===== src/rtl/fetch_unit_pkg.sv =====
// Shared fetch-stage types: FSM states, redirect sources, the IF/ID word and the default reset PC.
package fetch_unit_pkg;

  localparam logic [31:0] RESET_PC_DEFAULT = 32'h0000_0000;

  typedef enum logic [1:0] {
    FETCH,
    HOLD,
    DRAIN
  } fetchState_t;

  typedef enum logic [2:0] {
    SRC_NONE,
    SRC_RET,
    SRC_CALL_RS1,
    SRC_JUMP,
    SRC_BRANCH
  } redirSrc_t;

  typedef struct packed {
    logic [31:0] instr;
    logic [31:0] pc4;
  } ifid_t;

  function automatic logic [31:0] nextPc(input logic [31:0] pc);
    return pc + 32'd4;
  endfunction

endpackage


===== src/rtl/ras_stack.sv =====
// Circular return-address stack: push when full overwrites the oldest entry, pop when empty reads 0.
// Updates on the clock edge; top/full/empty reflect current contents with no stall path.
module ras_stack #(
  parameter int DEPTH = 8
) (
  input  logic        clk,
  input  logic        rst_n,
  input  logic        push,
  input  logic        pop,
  input  logic [31:0] push_data,
  output logic [31:0] top,
  output logic        full,
  output logic        empty
);

  localparam int PW = (DEPTH > 1) ? $clog2(DEPTH) : 1;
  localparam int CW = $clog2(DEPTH + 1);

  logic [31:0]   mem [DEPTH];
  logic [PW-1:0] wrPtr;
  logic [PW-1:0] topPtr;
  logic [PW-1:0] wrIdx;
  logic [CW-1:0] count;
  logic          replaceTop;

  assign topPtr     = wrPtr - 1'b1;
  assign full       = (count == CW'(DEPTH));
  assign empty      = (count == '0);
  assign top        = empty ? 32'h0 : mem[topPtr];
  // Simultaneous push and pop on a non-empty stack rewrites the top in place.
  assign replaceTop = push && pop && !empty;
  assign wrIdx      = replaceTop ? topPtr : wrPtr;

  always_ff @(posedge clk) begin
    if (push) mem[wrIdx] <= push_data;
  end

  always_ff @(posedge clk or negedge rst_n) begin
    if (!rst_n) begin
      wrPtr <= '0;
      count <= '0;
    end else if (push && !replaceTop) begin
      wrPtr <= wrPtr + 1'b1;
      if (!full) count <= count + 1'b1;
    end else if (pop && !push && !empty) begin
      wrPtr <= topPtr;
      count <= count - 1'b1;
    end
  end

endmodule


===== src/rtl/fetch_unit.sv =====
// Fetch stage: one word/cycle at zero wait, one-entry skid on decode stall (imem_req drops), RAS return targets.
// Redirect without ack drains the in-flight word first; FETCH_RAS_ERR_EN enables the sticky ras_err flag.
module fetch_unit
  import fetch_unit_pkg::*;
#(
  parameter logic [31:0] RESET_PC  = RESET_PC_DEFAULT,
  parameter int          RAS_DEPTH = 8
) (
  input  logic        clk,
  input  logic        rst_n,
  output logic        imem_req,
  output logic [31:0] imem_addr,
  input  logic        imem_ack,
  input  logic [31:0] imem_rdata,
  output logic [31:0] instruction,
  output logic [31:0] PC4,
  output logic        if_valid,
  input  logic        id_stall,
  input  logic [31:0] id_PC4,
  input  logic [31:0] branchAddress,
  input  logic [31:0] jumpAddress,
  input  logic [31:0] callRs1Address,
  input  logic        SIG_EQ,
  input  logic        SIG_BEQ,
  input  logic        SIG_BNE,
  input  logic        SIG_Jump,
  input  logic        SIG_Call,
  input  logic        SIG_CALL_RS1,
  input  logic        SIG_RET,
  output logic        ras_err
);

  fetchState_t state;
  redirSrc_t   redirSrc;
  ifid_t       ifid;
  ifid_t       skid;
  logic [31:0] pcReg;
  logic [31:0] pcPending;
  logic [31:0] target;
  logic [31:0] rasTop;
  logic        reqReg;
  logic        ifValid;
  logic        takeBranch;
  logic        redirect;
  logic        ackLive;
  logic        rasPush;
  logic        rasPop;
  logic        rasFull;
  logic        rasEmpty;

  assign imem_req    = reqReg;
  assign imem_addr   = pcReg;
  assign instruction = ifid.instr;
  assign PC4         = ifid.pc4;
  assign if_valid    = ifValid;

  // An ack only counts against a request we actually have outstanding.
  assign ackLive    = reqReg && imem_ack;
  assign takeBranch = (SIG_BEQ && SIG_EQ) || (SIG_BNE && !SIG_EQ);

  always_comb begin
    redirSrc = SRC_NONE;
    target   = branchAddress;
    if (SIG_RET) begin
      redirSrc = SRC_RET;
      target   = rasTop;
    end else if (SIG_CALL_RS1) begin
      redirSrc = SRC_CALL_RS1;
      target   = callRs1Address;
    end else if (SIG_Call || SIG_Jump) begin
      redirSrc = SRC_JUMP;
      target   = jumpAddress;
    end else if (takeBranch) begin
      redirSrc = SRC_BRANCH;
    end
  end

  assign redirect = ifValid && !id_stall && (redirSrc != SRC_NONE);
  assign rasPush  = redirect && (SIG_Call || SIG_CALL_RS1);
  assign rasPop   = redirect && SIG_RET;

  ras_stack #(.DEPTH(RAS_DEPTH)) u_ras (
    .clk       (clk),
    .rst_n     (rst_n),
    .push      (rasPush),
    .pop       (rasPop),
    .push_data (id_PC4),
    .top       (rasTop),
    .full      (rasFull),
    .empty     (rasEmpty)
  );

  always_ff @(posedge clk or negedge rst_n) begin
    if (!rst_n) begin
      state     <= FETCH;
      pcReg     <= RESET_PC;
      pcPending <= '0;
      reqReg    <= 1'b0;
      ifid      <= '0;
      skid      <= '0;
      ifValid   <= 1'b0;
    end else begin
      unique case (state)
        FETCH: begin
          if (!reqReg) reqReg <= 1'b1;
          if (redirect) begin
            ifValid <= 1'b0;
            if (ackLive) begin
              pcReg <= target;
            end else begin
              pcPending <= target;
              state     <= DRAIN;
            end
          end else if (ackLive && id_stall) begin
            skid   <= {imem_rdata, nextPc(pcReg)};
            pcReg  <= nextPc(pcReg);
            reqReg <= 1'b0;
            state  <= HOLD;
          end else if (ackLive) begin
            ifid    <= {imem_rdata, nextPc(pcReg)};
            ifValid <= 1'b1;
            pcReg   <= nextPc(pcReg);
          end else if (!id_stall) begin
            ifValid <= 1'b0;
          end
        end
        HOLD: begin
          if (!id_stall) begin
            reqReg <= 1'b1;
            state  <= FETCH;
            // Decode resolving a redirect on release makes the skid word wrong-path.
            if (redirect) begin
              ifValid <= 1'b0;
              pcReg   <= target;
            end else begin
              ifid    <= skid;
              ifValid <= 1'b1;
            end
          end
        end
        DRAIN: begin
          if (ackLive) begin
            pcReg <= pcPending;
            state <= FETCH;
          end
        end
        default: state <= FETCH;
      endcase
    end
  end

`ifdef FETCH_RAS_ERR_EN
  logic rasErr;
  always_ff @(posedge clk or negedge rst_n) begin
    if (!rst_n) begin
      rasErr <= 1'b0;
    end else if ((rasPush && !rasPop && rasFull) || (rasPop && rasEmpty)) begin
      rasErr <= 1'b1;
    end
  end
  assign ras_err = rasErr;
`else
  logic unusedRasFlags;
  assign unusedRasFlags = &{1'b0, rasFull, rasEmpty};
  assign ras_err        = 1'b0;
`endif

endmodule


===== config.mk =====
export PLATFORM = asap7
export DESIGN_NAME = fetch_unit
export DESIGN_NICKNAME = d
export VERILOG_FILES = /design/src/rtl/fetch_unit_pkg.sv /design/src/rtl/ras_stack.sv /design/src/rtl/fetch_unit.sv
export SDC_FILE = /design/constraint.sdc
export NUM_CORES = 1
export LEC_CHECK = 0
export ABC_AREA = 1
export BUFFER_PORTS_ARGS = -buffer_cell BUFx2_ASAP7_75t_R
export CORE_MARGIN = 1
export CORE_UTILIZATION = 35
export CORNER = BC
export CTS_BUF_LIST = BUFx2_ASAP7_75t_R
export DETAILED_ROUTE_END_ITERATION = 10
export GPL_ROUTABILITY_DRIVEN = 0
export REMOVE_ABC_BUFFERS = 1
export SYNTH_ARGS = -nofsm -noshare
export SYNTH_HDL_FRONTEND = slang
export SYNTH_SLANG_ARGS = --single-unit

===== constraint.sdc =====
# times in ps, capacitances in fF
create_clock -name clk -period 400 [get_ports clk]
set_input_delay 80 -clock clk [delete_from_list [all_inputs] [get_ports clk]]
set_output_delay 80 -clock clk [all_outputs]
set_load 1 [all_outputs]

==> qor.log, run 1 <==
[synthesis] largest cells by area after synthesis DFFASRHQNx1_ASAP7_75t_R, DFFHQNx1_ASAP7_75t_R, OAI21x1_ASAP7_75t_R
[global_route] global-route wire length before repair 15.67 mm
[synthesis] share of the synthesized area in the top cell type 18.14%
[clock_network] number of buffers created by CTS 85
[synthesis] Mean Syn Cell Area 0.1286 µm²
[global_route] sum of overflow across all layers after global routing 0
[critical_path] Crit path required time 481 ps
[global_route] via count of the first global-routing pass 25.84k
[sta] final setup slack of the worst path 47.90 ps
[sta] setup repair after global routing missed its margin false
[layout] fraction of final layout cells with drive strength greater than 1 19.88%
[route] Routed WL per cell 2.603 µm
[synthesis] sequential area share after synthesis 35.74%
[place] buffers added on ports 268
[clock_network] cell chosen for the clock root BUFx2_ASAP7_75t_R
[synthesis] post-synthesis cell type with the largest combined area DFFASRHQNx1_ASAP7_75t_R
[critical_path] worst setup path category flop to flop
[route] Detailed Route WL 10.70 mm
[critical_path] r2r worst-path depth 7
[floorplanning] horizontal extent of the die 36.81 µm
[synthesis] yosys synthesis warning count 1
[critical_path] WP depth 7
[critical_path] beginning of the critical path u_ras.wrPtr[0]$_DFFE_PN0P_
[clock_network] clock edge transition at the registers on the reported setup and hold paths 20 ps
[critical_path] termination of the worst setup path u_ras.mem[4][6]$_DFFE_PP_
[pwr] total chip power 0.01112 W
[sta] post-route clock period utilization 88.02%
[clock_network] number of resized instances in the post-cts repair step 0
[critical_path] launching element type of the critical path flop
[route] total iterations of the first detailed-routing run 4
[critical_path] CP Max Fanout 51
[place] detailed-placement wirelength estimate 7.379 mm
[run] max-capacitance violation count 0
[critical_path] arrival time worst endpoint 434 ps
[layout] Total Nets Final 3898
[clock_network] TritonCTS clock tree done
[sta] Slew HR 25.41%
[pwr] power density relative to cell area 23850 nW/µm²
[route] via density per instance 7.209
[route] DR iter-0 viols 435
[sta] Final Setup Violations 0
[floorplanning] Die Y-Extent 36.81 µm
[critical_path] kind of cell with the highest combined delay on the critical path buffers and inverters
[run_status] result of the run complete, no violations
[floorplanning] top-level port count 270
[global_route] pin count of the biggest net entering global routing 72
[sta] max-slew violation total from the final report 0
[route] antenna-violating nets left 0
[worst_hold_path] Hold Path Class input pin to asynchronous set/reset pin
[route] count of unresolved DRC violations after routing 0
[sta] time the final worst path needs with I/O delays and setup 352.1 ps
[sta] final hold vios 0
[clock_network] clock tree sinks 459
[critical_path] CP cell instances BUFx3 > INVx1 > XOR2x2 > NOR2x2 > BUFx6f > NAND3x1 > NAND2x1
[layout] final antenna diode count 0
[layout] area grow syn2layout 9.955%
[synthesis] Netlist Area Pre-Place 424.1 µm²
[synthesis] async set or reset register ratio after synthesis 44.23%
[synthesis] number of flip-flops and latches in the synthesized netlist 459
[route] via count 29.62k
[critical_path] crit-path max cell delay 62 ps
[sta] Post-Route Skew 9.421 ps
[synthesis] post-synth cell types 35
[critical_path] endpoint type of the worst setup path flop
[pwr] worst vdd rail ir drop 10.38 mV
[sta] achievable frequency 2.840 GHz
[pwr] static power due to leakage 245.4 nW
[synthesis] most common library cells after synthesis NAND2x1_ASAP7_75t_R, OAI21x1_ASAP7_75t_R, INVx1_ASAP7_75t_R, NOR2x1_ASAP7_75t_R, NAND3x1_ASAP7_75t_R
[clock_network] maximum number of buffers from clock root to sink 3
[floorplanning] core footprint 1202 µm²
[clock_network] level count of the clock H-tree 3
[synthesis] top-count cell post-synth NAND2x1_ASAP7_75t_R
[critical_path] setup slack, reg-to-reg 48 ps
[floorplanning] area of the die 1355 µm²
[synthesis] most common flop cell mapped by yosys DFFHQNx1_ASAP7_75t_R
[global_route] Overall Global Routing Usage 9.336%
[clock_network] Clk Latency, worst-skew pair 88 ps
[critical_path] worst flop-to-flop path startpoint u_ras.wrPtr[0]$_DFFE_PN0P_
[critical_path] Crit path buffers/inverters 3
[place] minimum setup slack after placement 49.49 ps
[critical_path] Crit Reg-Reg Endpoint u_ras.mem[4][6]$_DFFE_PP_
[floorplanning] Placement Rows 128
[floorplanning] effective utilization at floorplan 35.29%
[critical_path] standard cell with the maximum stage delay on the critical path DFFASRHQNx1_ASAP7_75t_R
[sta] transition at the pin with the smallest max-transition slack 238.7 ps
[synthesis] number of instances in the synthesized netlist 3297
## sequential cells by signal (all words and copies together) (netlist names)
name         flops
PC4             32
u_ras.wrPtr      3
pcPending       32
u_ras.mem      256
u_ras.count      4
state            2
imem_req         1
instruction     32
skid            64
if_valid         1
imem_addr       32
## routing by layer
metal  wire [µm]  global-route usage, %  part of all wire (%)  up-vias
M1             -                      -                     -    11210
M4           998                  2.532                   9.3      215
M2          4440                  23.19                    42    16730
M7             0                      0                     0        -
M3          5002                  18.13                    47     1467
M6             0                      0                     0        0
M5           256                  1.741                   2.4        2
## report_power, final
part	switching, W	internal, W
Clock	0.000689	0.000439
Sequential	0.000530	0.00305
Combinational	0.00413	0.00229
Total	0.00534	0.00578
## cell families after synthesis
kind of cell / after synthesis / synth area share (%)
other: 2 / 0.02063
xor gates and xnor gates: 25 / 0.9453
DFF: 459 / 35.74
buffers and inverters: 685 / 9.251
and+or+nand+nor: 1208 / 30.00
AOI/OAI and AO/OA: 917 / 23.99
adders and majority gates: 1 / 0.04813
## layout make-up
cell class	instances	area, µm²
fill	5958	735.5
inverter	425	18.72
clock buffer	130	9.477
tap	321	9.360
clock inverter	19	1.225
sequential	459	151.6
timing repair buffer	400	33.36
multi-input combinational	2151	233.7
tie	204	8.923
## worst min-delay path by stage
stage / from / to / slack [ps]
2_1_floorplan: skid[24]$_DFFE_PN0P_ / skid[24]$_DFFE_PN0P_ / 37
3_3_place_gp: skid[24]$_DFFE_PN0P_ / skid[24]$_DFFE_PN0P_ / 38
3_5_place_dp: skid[24]$_DFFE_PN0P_ / skid[24]$_DFFE_PN0P_ / 38
4_1_cts: imem_rdata[28] / skid[60]$_DFFE_PN0P_ / 0.2
5_1_grt: imem_rdata[22] / skid[54]$_DFFE_PN0P_ / 7
6_report: rst_n / instruction[0]$_DFFE_PN0P_ / 18
## through the flow
stage / cell area [µm²] / cells / TNS [ps] / utilization (%) / hold WS, ps
after floorplan: 412.4 / 3239 / -438351 / - / 36.77
after global placement: 453.2 / 3926 / 0 / 37.71 / 37.94
after detailed placement: 453.2 / 3926 / 0 / 37.71 / 38.09
after CTS: 465.5 / 4097 / 0 / 38.73 / 0.1825
after global routing: 466.4 / 4109 / 0 / 38.80 / 6.876
final: 466.4 / 4109 / 0 / 38.80 / 18.38
## layout by cell type, fill, tap and decap left out, drive strengths merged
cell type / instances
BUF: 530
NAND2: 478
OAI21: 456
INV: 444
NOR2: 309
NAND3: 273
DFFHQN: 256
AO21: 220
DFFASRHQN: 203
TIEHI: 203
AOI21: 133
AND2: 86
OA21: 45
AOI22: 34
OR2: 25
OAI22: 24
XOR2: 21
AND3: 18
NOR3: 16
XNOR2: 4
AO22: 3
OR4: 2
AOI211: 2
AND4: 1
FA: 1
TIELO: 1
## timing repair
item	in CTS	in global routing
hold buffers	22	12
hold endpoints to repair	22	13
setup buffers	0	0
Power figures use the tool's default switching activity.
==> run 2, diff against run 1 <==
--- a/config.mk
+++ b/config.mk
@@ -6,12 +6,12 @@
 export NUM_CORES = 1
 export LEC_CHECK = 0
 export ABC_AREA = 1
-export BUFFER_PORTS_ARGS = -buffer_cell BUFx2_ASAP7_75t_R
 export CORE_MARGIN = 1
 export CORE_UTILIZATION = 35
 export CORNER = BC
 export CTS_BUF_LIST = BUFx2_ASAP7_75t_R
 export DETAILED_ROUTE_END_ITERATION = 10
+export DONT_BUFFER_PORTS = 1
 export GPL_ROUTABILITY_DRIVEN = 0
 export REMOVE_ABC_BUFFERS = 1
 export SYNTH_ARGS = -nofsm -noshare
==> run 2 against run 1 <==
Effect of this change:
- maximum frequency is 1.7% higher
- count of clock-buffer cells in the layout is 4 lower
- via count is 3.1% lower
- non-clock buffer count is 216 lower
- combinational power is 3.9% lower
- die area stayed put
- design area is 3.6% lower
- wire length is 1.7% lower
- sequential share of layout area is 1.2 points higher
- largest cell class unchanged
- worst setup slack better by 5.9 ps
- critical path type unchanged
==> qor.log, run 2 (synthesis gave the netlist of run 1 again) <==
[global_route] via count of the first global-routing pass 25.10k [was 25.84k]
[floorplanning] area of the die 1355 µm² [unchanged]
[route] Detailed Route WL 10.51 mm [was 10.70 mm]
[route] via density per instance 7.380 [was 7.209]
[clock_network] TritonCTS clock tree done [unchanged]
[route] via count 28.70k [was 29.62k]
[pwr] power density relative to cell area 24130 nW/µm² [was 23850 nW/µm²]
[layout] fraction of final layout cells with drive strength greater than 1 14.94% [was 19.88%]
[pwr] static power due to leakage 234.4 nW [was 245.4 nW]
[route] DR iter-0 viols 395 [was 435]
[critical_path] worst setup path category flop to flop [unchanged]
[clock_network] cell chosen for the clock root BUFx2_ASAP7_75t_R [unchanged]
[layout] final antenna diode count 0 [unchanged]
[critical_path] standard cell with the maximum stage delay on the critical path DFFASRHQNx1_ASAP7_75t_R [unchanged]
[layout] Util after Layout 37.42% [was 38.80%]
[place] area of placed instances 431.1 µm² [was 453.2 µm²]
[clock_network] Setup Fix Bufs, Post-CTS 0 [unchanged]
[global_route] sum of overflow across all layers after global routing 0 [unchanged]
[layout] max FFs per register 256 [unchanged]
[sta] Post-Route Skew 9.302 ps [was 9.421 ps]
[sta] post-route clock period utilization 86.55% [was 88.02%]
[layout] Layout Cell Area excl Fill 449.7 µm² [was 466.4 µm²]
[place] buffers added on ports 0 [was 268]
[global_route] global-route wire length before repair 15.42 mm [was 15.67 mm]
[critical_path] launching element type of the critical path flop [unchanged]
[global_route] routing usage on M4 3.205% [was 2.532%]
[layout] top flop regs u_ras.mem x256, skid x64 [unchanged]
[route] count of unresolved DRC violations after routing 0 [unchanged]
[sta] achievable frequency 2.888 GHz [was 2.840 GHz]
[critical_path] endpoint type of the worst setup path flop [unchanged]
[critical_path] Crit Reg-Reg Endpoint u_ras.mem[1][4]$_DFFE_PP_ [was u_ras.mem[4][6]$_DFFE_PP_]
[layout] largest register by flop count u_ras.mem [unchanged]
[critical_path] beginning of the critical path u_ras.wrPtr[1]$_DFFE_PN0P_ [was u_ras.wrPtr[0]$_DFFE_PN0P_]
[floorplanning] horizontal extent of the die 36.81 µm [unchanged]
[critical_path] Crit path buffers/inverters 1 [was 3]
[worst_hold_path] Hold Path Class input pin to asynchronous set/reset pin [unchanged]
[floorplanning] Placement Rows 128 [unchanged]
[global_route] Global Route M3 Usage 17.70% [was 18.13%]
[critical_path] WP depth 9 [was 7]
[global_route] global route hottest layer M2 [unchanged]
[layout] Total Nets Final 3681 [was 3898]
[critical_path] kind of cell with the highest combined delay on the critical path simple AND/OR/NAND/NOR gates [was buffers and inverters]
[critical_path] r2r worst-path depth 9 [was 7]
[sta] Slew HR 20.96% [was 25.41%]
[global_route] Overall Global Routing Usage 9.193% [was 9.336%]
[sta] time the final worst path needs with I/O delays and setup 346.2 ps [was 352.1 ps]
[clock_network] number of buffers inserted for hold repair after clock tree synthesis 89 [was 22]
[clock_network] clock edge transition at the registers on the reported setup and hold paths 21 ps [was 20 ps]
[critical_path] worst flop-to-flop path startpoint u_ras.wrPtr[1]$_DFFE_PN0P_ [was u_ras.wrPtr[0]$_DFFE_PN0P_]
[global_route] pin count of the biggest net entering global routing 204 [was 72]
[run] max-capacitance violation count 0 [unchanged]
[floorplanning] effective utilization at floorplan 35.29% [unchanged]
[floorplanning] top-level port count 270 [unchanged]
[critical_path] Crit path required time 472 ps [was 481 ps]
[clock_network] number of buffers created by CTS 84 [was 85]
[global_route] global-route track usage on M2 22.32% [was 23.19%]
[pwr] total chip power 0.01085 W [was 0.01112 W]
[critical_path] CP Max Fanout 33 [was 51]
[sta] Final Setup Violations 0 [unchanged]
[layout] most common library cell in the layout ignoring fill and taps NAND2x1_ASAP7_75t_R [unchanged]
[critical_path] arrival time worst endpoint 418 ps [was 434 ps]
[critical_path] setup slack, reg-to-reg 54 ps [was 48 ps]
[place] detailed-placement wirelength estimate 7.079 mm [was 7.379 mm]
[pwr] worst vdd rail ir drop 11.03 mV [was 10.38 mV]
[floorplanning] core footprint 1202 µm² [unchanged]
[critical_path] crit-path max cell delay 80 ps [was 62 ps]
[route] antenna-violating nets left 0 [unchanged]
[sta] max-slew violation total from the final report 0 [unchanged]
[run_status] result of the run complete, no violations [unchanged]
[critical_path] CP cell instances NAND2x2 > NOR2x2 > NOR2x1 > NAND2x1 > OAI21x1 > NAND2x2 > BUFx3 > OAI21x1 > NAND2x1 [was BUFx3 > INVx1 > XOR2x2 > NOR2x2 > BUFx6f > NAND3x1 > NAND2x1]
[clock_network] Clk Latency, worst-skew pair 88 ps [about the same]
[sta] setup repair after global routing missed its margin false [unchanged]
[clock_network] maximum number of buffers from clock root to sink 3 [unchanged]
[layout] area grow syn2layout 6.037% [was 9.955%]
[sta] transition at the pin with the smallest max-transition slack 252.9 ps [was 238.7 ps]
[route] Routed WL per cell 2.704 µm [was 2.603 µm]
[sta] final hold vios 0 [unchanged]
[clock_network] clock tree sinks 459 [unchanged]
[floorplanning] Die Y-Extent 36.81 µm [unchanged]
[layout] top library cells by usage in the layout, fill and taps aside NAND2x1_ASAP7_75t_R, OAI21x1_ASAP7_75t_R, INVx1_ASAP7_75t_R, NOR2x1_ASAP7_75t_R, NAND3x1_ASAP7_75t_R [was NAND2x1_ASAP7_75t_R, OAI21x1_ASAP7_75t_R, BUFx2_ASAP7_75t_R, INVx1_ASAP7_75t_R, NOR2x1_ASAP7_75t_R]
[route] total iterations of the first detailed-routing run 4 [unchanged]
[clock_network] level count of the clock H-tree 3 [unchanged]
## run 2: layout make-up
class                      count  area (µm²)
fill                        5824       752.1
multi-input combinational   2151       233.7
sequential                   459       151.6
inverter                     425       18.72
timing repair buffer         184       17.09
tap                          321       9.360
clock buffer                 126       9.185
tie                          204       8.923
clock inverter                19       1.166
## run 2: worst register-to-register path: cells and delay by family (launching register included)
| kind | cells | stage delay, ps |
|---|---|---|
| buffers and inverters | 1 | 51 |
| and+or+nand+nor | 6 | 139 |
| AOI/OAI and AO/OA | 2 | 60 |
| DFF | 1 | 80 |
## run 2: worst max-delay path by stage
| stage | endpoint | slack [ps] |
|---|---|---|
| global placement | u_ras.mem[0][3]$_DFFE_PP_ | 66 |
| CTS | u_ras.mem[1][4]$_DFFE_PP_ | 59 |
| global route | u_ras.mem[0][25]$_DFFE_PP_ | 48 |
| floorplan | u_ras.mem[0][0]$_DFFE_PP_ | -1702 |
| finish | u_ras.mem[1][4]$_DFFE_PP_ | 54 |
| detailed placement | u_ras.mem[1][14]$_DFFE_PP_ | 62 |
## run 2: where the power goes
group          switching (W)  internal, W
Sequential          0.000534      0.00305
Combinational        0.00406      0.00210
Clock               0.000678     0.000424
Total                0.00528      0.00558
## run 2: stage by stage
| stage | std cells | setup slack, ps | hold slack [ps] | setup TNS, ps |
|---|---|---|---|---|
| 6_report | 3889 | 53.79 | 12.71 | 0 |
| 5_1_grt | 3889 | 48.04 | 2.171 | 0 |
| 4_1_cts | 3873 | 59.03 | 0.1611 | 0 |
| 3_5_place_dp | 3639 | 61.99 | 38.15 | 0 |
| 3_3_place_gp | 3639 | 65.83 | 37.86 | 0 |
| 2_1_floorplan | 3239 | -1702 | 36.77 | -438351 |
## run 2: metal layers
metal  up-vias  wire length [µm]
M1       10770                 -
M2       16180              4273
M3        1499              4874
M4         246              1091
M5           2               274
M6           0                 0
M7           -                 0
